--- src/rtl/tdc_event_fifo_pkg.sv ---
// tdc_event_fifo_pkg
//   Shared definitions for the TDC event FIFO: Wishbone register word
//   addresses, STATUS/CTRL bit positions, CTRL reset value and the EV_META
//   packing helper. Imported by tdc_event_fifo and tdc_event_fifo_mem.
package tdc_event_fifo_pkg;

  typedef enum logic [2:0] {
    REG_STATUS  = 3'd0,
    REG_EV_TS   = 3'd1,
    REG_EV_META = 3'd2,
    REG_CTRL    = 3'd3,
    REG_DROPCNT = 3'd4
  } reg_adr_e;

  localparam int STATUS_EMPTY_BIT = 16;
  localparam int STATUS_FULL_BIT  = 17;
  localparam int STATUS_OVF_BIT   = 18;

  localparam int CTRL_EN_BIT    = 0;
  localparam int CTRL_FLUSH_BIT = 1;
  localparam int CTRL_THR_LSB   = 8;

  localparam logic [31:0] CTRL_RESET = 32'h0000_0100;

  // Channel index field carried with every entry; covers up to 64 channels.
  localparam int CH_IDX_W = 6;

  // EV_META layout: [31] valid, [30] polarity, [29:24] channel, [23:0] ts high bits.
  function automatic logic [31:0] pack_meta(input logic pol, input logic [CH_IDX_W-1:0] ch,
                                            input logic [23:0] ts_hi);
    return {1'b1, pol, ch, ts_hi};
  endfunction

endpackage

--- src/rtl/tdc_event_fifo_mem.sv ---
// tdc_event_fifo_mem
//   Synchronous FIFO on an inferred dual-port RAM (registered write, combinational
//   head read). Pushes while full and pops while empty are ignored; flush empties
//   the FIFO and takes priority over a push in the same cycle.
// Ports
//   clk, rst_n      clock, asynchronous active-low reset
//   push, push_data write one entry
//   pop             discard the head entry
//   flush           empty the FIFO
//   head            entry at the read pointer (stale when empty)
//   level           entry count, DEPTH_LOG2+1 bits
//   full, empty     status flags
module tdc_event_fifo_mem
  import tdc_event_fifo_pkg::*;
#(
  parameter int W          = 45,
  parameter int DEPTH_LOG2 = 6
) (
  input  logic                  clk,
  input  logic                  rst_n,
  input  logic                  push,
  input  logic [W-1:0]          push_data,
  input  logic                  pop,
  input  logic                  flush,
  output logic [W-1:0]          head,
  output logic [DEPTH_LOG2:0]   level,
  output logic                  full,
  output logic                  empty
);

  localparam int DEPTH = 1 << DEPTH_LOG2;
  localparam int LW    = DEPTH_LOG2 + 1;

  logic [W-1:0]            mem_q [DEPTH];
  logic [DEPTH_LOG2-1:0]   wr_ptr_q, wr_ptr_d;
  logic [DEPTH_LOG2-1:0]   rd_ptr_q, rd_ptr_d;
  logic [LW-1:0]           level_q, level_d;
  logic                    do_push, do_pop;

  assign full    = (level_q == LW'(DEPTH));
  assign empty   = (level_q == '0);
  assign do_push = push & ~full & ~flush;
  assign do_pop  = pop & ~empty & ~flush;
  assign head    = mem_q[rd_ptr_q];
  assign level   = level_q;

  always_comb begin
    wr_ptr_d = wr_ptr_q;
    rd_ptr_d = rd_ptr_q;
    level_d  = level_q;
    if (flush) begin
      wr_ptr_d = '0;
      rd_ptr_d = '0;
      level_d  = '0;
    end else begin
      if (do_push) wr_ptr_d = wr_ptr_q + DEPTH_LOG2'(1);
      if (do_pop)  rd_ptr_d = rd_ptr_q + DEPTH_LOG2'(1);
      level_d = level_q + LW'(do_push) - LW'(do_pop);
    end
  end

  always_ff @(posedge clk or negedge rst_n) begin
    if (!rst_n) begin
      wr_ptr_q <= '0;
      rd_ptr_q <= '0;
      level_q  <= '0;
    end else begin
      wr_ptr_q <= wr_ptr_d;
      rd_ptr_q <= rd_ptr_d;
      level_q  <= level_d;
    end
  end

  // RAM storage is not reset so it maps onto block/distributed RAM.
  always_ff @(posedge clk) begin
    if (do_push) mem_q[wr_ptr_q] <= push_data;
  end

endmodule

--- src/rtl/tdc_event_fifo.sv ---
// tdc_event_fifo
//   Captures per-channel TDC detect events {channel, polarity, timestamp} into a
//   FIFO read by the CPU over Wishbone. Each channel has a one-deep pending
//   register; pendings drain into the FIFO one per cycle, round-robin starting
//   after the last served channel. Level interrupt on a programmable threshold.
//   Optional feature macro: TDC_EVFIFO_DROPCNT_EN adds a 16-bit saturating
//   dropped-event counter at word address 4 (reads 0 when undefined).
// Ports
//   sys_clk, sys_rst_n   clock, asynchronous active-low reset
//   ev_stb_i/ev_pol_i    per-channel detect strobe and edge polarity
//   ev_ts_i              timestamps, channel c at [c*TS_W +: TS_W]
//   wb_*                 Wishbone slave, word addressed, one wait state
//   irq_o                registered level interrupt
module tdc_event_fifo
  import tdc_event_fifo_pkg::*;
#(
  parameter int CH_COUNT   = 2,
  parameter int TS_W       = 38,
  parameter int DEPTH_LOG2 = 6
) (
  input  logic                     sys_clk,
  input  logic                     sys_rst_n,
  input  logic [CH_COUNT-1:0]      ev_stb_i,
  input  logic [CH_COUNT-1:0]      ev_pol_i,
  input  logic [CH_COUNT*TS_W-1:0] ev_ts_i,
  input  logic [2:0]               wb_adr_i,
  input  logic [31:0]              wb_dat_i,
  output logic [31:0]              wb_dat_o,
  input  logic                     wb_cyc_i,
  input  logic                     wb_stb_i,
  input  logic                     wb_we_i,
  output logic                     wb_ack_o,
  output logic                     irq_o
);

  localparam int ENTRY_W = 1 + CH_IDX_W + TS_W;
  localparam int LW      = DEPTH_LOG2 + 1;

  logic                               ack_q, ack_d;
  logic [31:0]                        dat_q, dat_d;
  logic                               irq_q, irq_d;
  logic                               enable_q, enable_d;
  logic [7:0]                         thr_q, thr_d;
  logic                               ovf_q, ovf_d;
  logic [CH_IDX_W-1:0]                last_q, last_d;
  logic [CH_COUNT-1:0]                pend_q, pend_d;
  logic [CH_COUNT-1:0]                pol_q, pol_d;
  logic [CH_COUNT-1:0][TS_W-1:0]      ts_q, ts_d;

  logic                               access, wr, rd, pop, flush, ovf_clr;
  logic                               hi_found, lo_found;
  logic [CH_IDX_W-1:0]                hi_idx, lo_idx, sel_idx;
  logic                               push;
  logic [ENTRY_W-1:0]                 push_data;
  logic [CH_COUNT-1:0]                gnt, drop;
  logic [ENTRY_W-1:0]                 head;
  logic [LW-1:0]                      level;
  logic                               full, empty;
  logic [31:0]                        rdata;
  logic                               unused_dat;

  assign unused_dat = ^{wb_dat_i[31:19], wb_dat_i[17:16], wb_dat_i[7:2]};

  // Side effects happen on the edge that raises ack.
  assign access  = wb_cyc_i & wb_stb_i & ~ack_q;
  assign wr      = access & wb_we_i;
  assign rd      = access & ~wb_we_i;
  assign flush   = wr & (wb_adr_i == REG_CTRL) & wb_dat_i[CTRL_FLUSH_BIT];
  assign ovf_clr = wr & (wb_adr_i == REG_STATUS) & wb_dat_i[STATUS_OVF_BIT];
  assign pop     = rd & (wb_adr_i == REG_EV_META) & ~empty;

  tdc_event_fifo_mem #(
    .W          (ENTRY_W),
    .DEPTH_LOG2 (DEPTH_LOG2)
  ) u_mem (
    .clk       (sys_clk),
    .rst_n     (sys_rst_n),
    .push      (push),
    .push_data (push_data),
    .pop       (pop),
    .flush     (flush),
    .head      (head),
    .level     (level),
    .full      (full),
    .empty     (empty)
  );

  // Round-robin: lowest pending index above last_q wins, else lowest overall.
  always_comb begin
    hi_found  = 1'b0;
    lo_found  = 1'b0;
    hi_idx    = '0;
    lo_idx    = '0;
    gnt       = '0;
    push_data = '0;
    for (int c = CH_COUNT - 1; c >= 0; c--) begin
      if (pend_q[c]) begin
        if (CH_IDX_W'(c) > last_q) begin
          hi_found = 1'b1;
          hi_idx   = CH_IDX_W'(c);
        end else begin
          lo_found = 1'b1;
          lo_idx   = CH_IDX_W'(c);
        end
      end
    end
    sel_idx = hi_found ? hi_idx : lo_idx;
    push    = (hi_found | lo_found) & ~full & ~flush;
    for (int c = 0; c < CH_COUNT; c++) begin
      if (push && (sel_idx == CH_IDX_W'(c))) begin
        gnt[c]    = 1'b1;
        push_data = {pol_q[c], CH_IDX_W'(c), ts_q[c]};
      end
    end
  end

  // A strobe on a channel whose pending is being drained this cycle reuses the slot.
  always_comb begin
    pend_d = pend_q;
    pol_d  = pol_q;
    ts_d   = ts_q;
    drop   = '0;
    for (int c = 0; c < CH_COUNT; c++) begin
      if (gnt[c]) pend_d[c] = 1'b0;
      if (ev_stb_i[c] && enable_q && !flush) begin
        if (pend_q[c] && !gnt[c]) begin
          drop[c] = 1'b1;
        end else begin
          pend_d[c] = 1'b1;
          pol_d[c]  = ev_pol_i[c];
          ts_d[c]   = ev_ts_i[c*TS_W +: TS_W];
        end
      end
    end
    if (flush) pend_d = '0;
    last_d = push ? sel_idx : last_q;
  end

  // A drop in the same cycle as a clear write wins, so no event goes unreported.
  always_comb begin
    enable_d = enable_q;
    thr_d    = thr_q;
    if (wr && (wb_adr_i == REG_CTRL)) begin
      enable_d = wb_dat_i[CTRL_EN_BIT];
      thr_d    = wb_dat_i[CTRL_THR_LSB +: 8];
    end
    ovf_d = flush ? 1'b0 : ((ovf_q & ~ovf_clr) | (|drop));
    irq_d = enable_q & (thr_q != 8'd0) & (32'(level) >= 32'(thr_q));
    ack_d = access;
  end

`ifdef TDC_EVFIFO_DROPCNT_EN
  logic [15:0] dropcnt_q, dropcnt_d;
  logic [16:0] dropsum;

  always_comb begin
    dropsum = {1'b0, (ovf_clr | flush) ? 16'h0000 : dropcnt_q};
    for (int c = 0; c < CH_COUNT; c++) begin
      dropsum = dropsum + 17'(drop[c]);
    end
    dropcnt_d = dropsum[16] ? 16'hFFFF : dropsum[15:0];
  end

  always_ff @(posedge sys_clk or negedge sys_rst_n) begin
    if (!sys_rst_n) dropcnt_q <= '0;
    else            dropcnt_q <= dropcnt_d;
  end
`endif

  always_comb begin
    rdata = '0;
    case (wb_adr_i)
      REG_STATUS: begin
        rdata[LW-1:0]           = level;
        rdata[STATUS_EMPTY_BIT] = empty;
        rdata[STATUS_FULL_BIT]  = full;
        rdata[STATUS_OVF_BIT]   = ovf_q;
      end
      REG_EV_TS: begin
        if (!empty) rdata = head[31:0];
      end
      REG_EV_META: begin
        if (!empty) rdata = pack_meta(head[ENTRY_W-1], head[TS_W +: CH_IDX_W],
                                      24'(head[TS_W-1:32]));
      end
      REG_CTRL: begin
        rdata[CTRL_EN_BIT]          = enable_q;
        rdata[CTRL_THR_LSB +: 8]    = thr_q;
      end
      REG_DROPCNT: begin
`ifdef TDC_EVFIFO_DROPCNT_EN
        rdata = {16'h0000, dropcnt_q};
`else
        rdata = '0;
`endif
      end
      default: rdata = '0;
    endcase
    dat_d = rd ? rdata : 32'h0;
  end

  always_ff @(posedge sys_clk or negedge sys_rst_n) begin
    if (!sys_rst_n) begin
      ack_q    <= 1'b0;
      dat_q    <= '0;
      irq_q    <= 1'b0;
      enable_q <= CTRL_RESET[CTRL_EN_BIT];
      thr_q    <= CTRL_RESET[CTRL_THR_LSB +: 8];
      ovf_q    <= 1'b0;
      last_q   <= CH_IDX_W'(CH_COUNT - 1);
      pend_q   <= '0;
      pol_q    <= '0;
      ts_q     <= '0;
    end else begin
      ack_q    <= ack_d;
      dat_q    <= dat_d;
      irq_q    <= irq_d;
      enable_q <= enable_d;
      thr_q    <= thr_d;
      ovf_q    <= ovf_d;
      last_q   <= last_d;
      pend_q   <= pend_d;
      pol_q    <= pol_d;
      ts_q     <= ts_d;
    end
  end

  assign wb_ack_o = ack_q;
  assign wb_dat_o = dat_q;
  assign irq_o    = irq_q;

endmodule

--- config.mk ---
export PLATFORM = asap7
export DESIGN_NAME = tdc_event_fifo
export DESIGN_NICKNAME = d
export VERILOG_FILES = /design/src/rtl/tdc_event_fifo_pkg.sv /design/src/rtl/tdc_event_fifo_mem.sv /design/src/rtl/tdc_event_fifo.sv
export SDC_FILE = /design/constraint.sdc
export NUM_CORES = 2
export LEC_CHECK = 0
export CAP_MARGIN = 20
export CORE_ASPECT_RATIO = 1.25
export CORE_MARGIN = 0.5
export CORE_UTILIZATION = 40
export CORNER = TC
export CTS_CLUSTER_SIZE = 20
export DETAILED_ROUTE_END_ITERATION = 12
export DONT_BUFFER_PORTS = 1
export PLACE_DENSITY = 0.54
export SKIP_LAST_GASP = 1
export SYNTH_ARGS = -nofsm -noshare
export SYNTH_HDL_FRONTEND = slang
export SYNTH_SLANG_ARGS = --single-unit
--- constraint.sdc ---
# times in ps, capacitances in fF
create_clock -name sys_clk -period 490 [get_ports sys_clk]
set_input_delay 24.5 -clock sys_clk [delete_from_list [all_inputs] [get_ports sys_clk]]
set_output_delay 24.5 -clock sys_clk [all_outputs]
set_load 3 [all_outputs]
# Word-level counts from Yosys, hierarchy flattened
# Memories as Yosys holds them, arrays and structs flattened.
# Index checks and enable logic that the tools add are counted.
dict set report totals {
  ram_bits 2880
  reg_bits 149
  memories 1
  in_bits 120
  word_cells 120
}
# memory depth width read_ports rd_clocked_by_memory_dff write_ports line
set memory_table {}
lappend memory_table {u_mem.mem_q 64 45 1 0 1 tdc_event_fifo_mem.sv:34} ;# logic [W-1:0] mem_q [DEPTH];
dict set report op_classes {
  eq_ne 5
  n_lt_le_gt_ge 2
  n_mux 43
  n_bitwise 29
  reduce_logical 21
  addsub 4
}
# op count
set ops {}
lappend ops {{2-to-1 mux 32 bit} 3}
lappend ops {{2-to-1 mux 45 bit} 2}
lappend ops {{2-to-1 mux 6 bit} 6}
lappend ops {{case mux 13 bit (2 select lines)} 1}
lappend ops {{2-to-1 mux 1 bit} 24}
lappend ops {{case mux 8 bit (3 select lines)} 1}
lappend ops {{bitwise AND 1 bit} 19}
lappend ops {{case mux 6 bit (3 select lines)} 1}
lappend ops {{adder 6 x 1 -> 6 bit, second input constant} 2}
lappend ops {{logical AND 1 bit} 9}
lappend ops {{case mux 3 bit (3 select lines)} 1}
lappend ops {{greater-or-equal comparator 7 x 8 -> 1 bit} 1}
lappend ops {{inverter 1 bit} 8}
lappend ops {{nonzero test 8 bit} 1}
lappend ops {{adder 7 x 1 -> 7 bit} 1}
lappend ops {{== test 7 bit, second input constant} 1}
lappend ops {{zero test 7 bit} 1}
lappend ops {{2-to-1 mux 7 bit} 1}
lappend ops {{subtractor 7 x 1 -> 7 bit} 1}
lappend ops {{== test 3 x 2 -> 1 bit, second input constant} 2}
lappend ops {{== test 6 x 1 -> 1 bit, second input constant} 1}
lappend ops {{greater-than comparator 1 x 6 -> 1 bit, first input constant} 1}
lappend ops {{zero test 6 bit} 1}
lappend ops {{case mux 1 bit (4 select lines)} 1}
lappend ops {{other kinds (9)} 14}

# Depth between registers and ports, before layout
dict set report depth {
  depth_word 16
  ltp_mapped 12
  ltp_nobuf 10
}

# Hierarchy
# A second synthesis with hierarchy kept.
dict set report unflattened {
  cells_unflattened 16317
  hier_area_um2 2038.648
}
# mod seq_area_each_um2 instances cells_per_inst area_per_inst_um2
set by_module_without_submodules {}
lappend by_module_without_submodules {tdc_event_fifo_mem 847.011 1 15792 1953.078}
lappend by_module_without_submodules {tdc_event_fifo 47.385 1 525 85.570}

# Least setup slack after synthesis
# No wires, ideal clock.
dict set report synth_timing {
  path_type {reg2reg}
  startpoint {register u_mem.level_q[1], in the netlist u_mem.level[1]}
  endpoint {register u_mem.level_q[4], in the netlist u_mem.level[4]}
  arrival_time_ps 421.5
  stages_incl_launch_ff 12
  n_path_buf 1
  slack_ps 47.3
  setup_ps 21.1
  path_cell_list {DFFASRHQNx1 BUFx3 AND4x2 AND3x1 NOR3x1 XNOR2x2 AND2x2 FAx1 AND4x1 AO21x1 XOR2x2 NOR2x1}
}
dict set report synth_via {
  elab_chain_len 9
  elab_cells_between_ends 14
  cone_classes {2 x add/sub; 1 x eq/ne; 1 x mux; 9 x bitwise; 1 x reduce/logical}
}
# element line
set synth_lines {}
lappend synth_lines {{start, declared} tdc_event_fifo_mem.sv:37} ;# logic [LW-1:0] level_q, level_d;
lappend synth_lines {{start signal, assigned} tdc_event_fifo_mem.sv:70} ;# level_q <= level_d;
lappend synth_lines {{== test 7 bit} tdc_event_fifo_mem.sv:40} ;# assign full = (level_q == LW'(DEPTH));
lappend synth_lines {{inverter 1 bit} {tdc_event_fifo_mem.sv:42, tdc_event_fifo.sv:108}}
lappend synth_lines {{bitwise AND 1 bit (2 in a row)} tdc_event_fifo.sv:108} ;# push = (hi_found | lo_found) & ~full & ~flush;
lappend synth_lines {{bitwise AND 1 bit (2 in a row)} tdc_event_fifo_mem.sv:42} ;# assign do_push = push & ~full & ~flush;
lappend synth_lines {{adder 7 x 1 -> 7 bit} tdc_event_fifo_mem.sv:58} ;# level_d = level_q + LW'(do_push) - LW'(do_pop);
lappend synth_lines {{subtractor 7 x 1 -> 7 bit (*)} tdc_event_fifo_mem.sv:58}
lappend synth_lines {{2-to-1 mux 7 bit (*)} tdc_event_fifo_mem.sv:51} ;# if (flush) begin
lappend synth_lines {{named net u_mem.level_d[4]} tdc_event_fifo_mem.sv:37}
# The timed path passes the listed nets; every way through them passes the cells marked *.
# A chain may end at the register's enable or synchronous reset.

# Worst setup path after layout
dict set report layout_timing {
  startpoint {register u_mem.rd_ptr_q[1]}
  endpoint {register dat_q[24], in the netlist wb_dat_o[24]}
}
dict set report layout_via {
  elab_chain_len 4
  elab_cells_between_ends 5
  cone_classes {4 x mux; 1 x memory}
}
# element line
set layout_lines {}
lappend layout_lines {{start, declared} tdc_event_fifo_mem.sv:36} ;# logic [DEPTH_LOG2-1:0] rd_ptr_q, rd_ptr_d;
lappend layout_lines {{start signal, assigned} tdc_event_fifo_mem.sv:69} ;# rd_ptr_q <= rd_ptr_d;
lappend layout_lines {{memory (64 x 45 bit) (*)} -}
lappend layout_lines {{2-to-1 mux 32 bit (on tied branches)} {tdc_event_fifo.sv:183, tdc_event_fifo.sv:180}}
lappend layout_lines {{case mux 13 bit (2 select lines) (*)} tdc_event_fifo.sv:172} ;# case (wb_adr_i)
lappend layout_lines {{2-to-1 mux 32 bit (*)} tdc_event_fifo.sv:199} ;# dat_d = rd ? rdata : 32'h0;
lappend layout_lines {{named net dat_d[24]} tdc_event_fifo.sv:40} ;# logic [31:0] dat_q, dat_d;
lappend layout_lines {{end signal, assigned} tdc_event_fifo.sv:216} ;# dat_q <= dat_d;
lappend layout_lines {{end, declared} tdc_event_fifo.sv:40}
# Marked as above.

==> impl_metrics.yaml <==
yosys:
  synth_warnings: 1
  synthFlopType: "DFFHQNx1"
  async_flop_share_pct: 5.33
  ys_seq_area_share_pct: 43.5
  ys_ff_latch: 2704
  ys_types: 42
  syn_avg_cell_area_sq_um: 0.125
  netlist_area_sq_um: 1840
  netlist_instances: 14700
routing:
  drc: 0
  ant_nets: 0
  wl_m2_um: 20500
  route.m4.wl_um: 3840
  vias: 129000
  vias_per_cell: 8.05
  dr_wl_m3_um: 26100
  wire_per_inst_um: 3.20
  wl_um: 51300
  drt_first_pass_iters: 4
  drtIter0Drc: 2898
setup_path:
  timing.rr.start: "u_mem.rd_ptr_q[1]"
  crit_path_start_kind: "flop"
  crit_path_start: "u_mem.rd_ptr_q[1]"
  cp-endpoint: "wb_dat_o[24]"
  crit_family: "compound AO/OA/AOI/OAI gates"
  critical-path-max-stage-delay_ps: 95
  r2r.worst_path.cells: 9
  regToRegSetupSlack_ps: -3
  crit_cells: 9
  end_kind: "flop"
  worstPathArrival_ps: 608
  critPathSlowestCell: "OA211x2"
  reg2reg_to: "wb_dat_o[24]"
  cp_cell_sequence: "BUFx6f > BUFx6f > BUFx10 > OA211x2 > OR3x1 > AND3x1 > OR3x1 > AO33x2 > AO21x1"
  path_buf_inv: 3
  cp_max_fo: 60
  critPathKind: "reg2reg"
  cp_data_required_time_ps: 606
outcome:
  violations: "negative setup slack"
  status: "finished, violations left"
sta:
  fin_crit_sh_pct: 101
  max_freq_mhz: 2030
  maxSlewViolCount: 0
  fin_crit_ps: 493
  worst_slack_ps: -2.62
  max_slew_margin_pct: 13.3
  hold_ws_ps: 30.4
  setup_tns_ps: -2.62
  finClkSkew_ps: 13.2
  timing_hold_violations_final: 0
  finalSetupViolCount: 1
  worst_slew_pin_slew_ps: 277
power:
  ir_worst_vdd_v: 0.00581
  leakagePower_uw: 1.78
  powerDensity_nw_per_um2: 16600
finish:
  most-common-layout-cells: "AO21x1 (2931), NOR2x1 (2659), DFFHQNx1 (2560)"
  drive_gt1_share_pct: 21.8
  nFillCells: 22600
  area_growth_pct: 7.07
  antenna_cells: 0
  nets: 15200
  ff_latch_area_sq_um: 801
  final_common_cell: "AO21x1"
  multiInputGateArea_sq_um: 874
clock_tree:
  cts_max_level: 4
  cts_made_buffers: 158
  cts_root_buffer: "BUFx16f"
  cts_tree: "done"
  clock_path_buffers: 4
  cts.clk_slew.worst_paths_ps: 19
  cts.sinks: 2704
  clock_latency_ps: 130
place:
  dpl_worst_slack_ps: 20.0
  portBuffers: 0
  place.gp.congestion: 0.567
  hpwl_um: 32100
floorplanning:
  row_count: 280
  initial_core_util_pct: 40.2
  dieArea_sq_um: 4740
  pin_count: 154
  die_w_um: 61.7
  die_height_um: 76.9
  coreArea_sq_um: 4580
job:
  drv_cap: 0
hold_path:
  hold_class: "in2reg"
global_routing:
  gr-total-overflow: 0
  grt_start_max_net_pins: 89
  grt_pass1_wl_um: 71800
  grt_usage_pct: 12.5
  grt_pass1_vias: 110000
==> worst register-to-register path, delay by kind of cell, from the launching register on <==
family                 cells  stage delay (ps)
buffers and inverters      3               92
flip-flops                 1               74
AND/OR/NAND/NOR            3               83
AO/OA/AOI/OAI              3              234
==> area by class of cell <==
type | instances | area share, %
Multi-Input combinational cell | 9467 | 44.3
Sequential cell | 2704 | 40.6
Timing Repair Buffer | 1477 | 7.14
Clock buffer | 204 | 3.65
Inverter | 1167 | 2.60
Tap cell | 842 | 1.25
Tie cell | 144 | 0.320
Clock inverter | 8 | 0.0754
==> sequential cells by signal (all words and copies together) (netlist names) <==
name and count:
ts_q 76, wb_dat_o 32, thr_q 8, pol_q 2, u_mem.rd_ptr_q 6, wb_ack_o 1, ovf_q 1, irq_o 1
pend_q 2, u_mem.wr_ptr_q 6, u_mem.level 7, last_q 1, enable_q 1, u_mem.mem_q 2560
==> cell families after synthesis <==
family / synth area share [%]
AND/OR/NAND/NOR: 24.6
AO/OA/AOI/OAI: 22.7
flip-flops: 43.5
buffers and inverters: 9.05
XOR/XNOR: 0.0958
adder cells (fa/ha/maj): 0.0396
other: 0.00238
==> cell usage after synthesis, types with 10 or more instances <==
| cell type | instances | area share (%) |
|---|---|---|
| DFFASRHQNx1 | 144 | 3.0 |
| AND3x1 | 340 | 1.6 |
| AO22x1 | 15 | 0.11 |
| AND4x1 | 10 | 0.055 |
| NAND2x1 | 1109 | 5.3 |
| OR2x2 | 22 | 0.10 |
| BUFx2 | 1047 | 4.1 |
| AND2x2 | 241 | 1.1 |
| BUFx3 | 191 | 0.91 |
| OAI21x1 | 104 | 0.66 |
| NOR2x2 | 65 | 0.51 |
| BUFx6f | 108 | 0.86 |
| NOR2x1 | 2664 | 13 |
| OA21x2 | 137 | 0.76 |
| OA211x2 | 1105 | 7.0 |
| OR3x1 | 656 | 3.1 |
| INVx1 | 1167 | 2.8 |
| BUFx4f | 53 | 0.34 |
| AO21x1 | 2931 | 14 |
| DFFHQNx1 | 2560 | 41 |
==> metal layers <==
layer / vias up / global-route usage, % / share of wire (%)
M1: 48900 / - / -
M2: 73600 / 29.5 / 40
M3: 6061 / 27.4 / 51
M4: 429 / 2.00 / 7.5
M5: 4 / 1.38 / 1.5
M6: 0 / 0 / 0.0039
M7: - / 0 / 0
==> per-stage QoR <==
step	cell area, sq um	total power (uW)	std cells	util, %
finish	1970	32700	16000	43.0
global route	1970	33700	16000	43.0
floorplan	1850	25000	14900	-
global placement	1840	26900	15000	40.1
CTS	1970	32600	16000	42.9
detailed placement	1840	26900	15000	40.1
==> worst min-delay path by stage <==
stage                   start              to  cells after the start
floorplan           sys_rst_n       last_q[0]                      0
global placement    sys_rst_n        wb_ack_o                      0
detailed placement  sys_rst_n        wb_ack_o                      0
CTS                   wb_we_i  u_mem.level[4]                      7
global route          wb_we_i  u_mem.level[4]                      7
finish                wb_we_i  u_mem.level[4]                      7
==> power by group <==
part / total (uW) / switching [uW] / internal [uW]
Sequential: 13100 / 1900 / 11300
Clock: 5610 / 2320 / 3290
Combinational: 13900 / 7080 / 6820
==> repair_timing <==
item | 4_1_cts | 5_1_grt
setup buffers | 0 | 23
hold endpoints to repair | 284 | 0
hold buffers | 789 | 0
setup endpoints to repair | 0 | 431
Note: power is estimated with default switching activity, not from simulation.
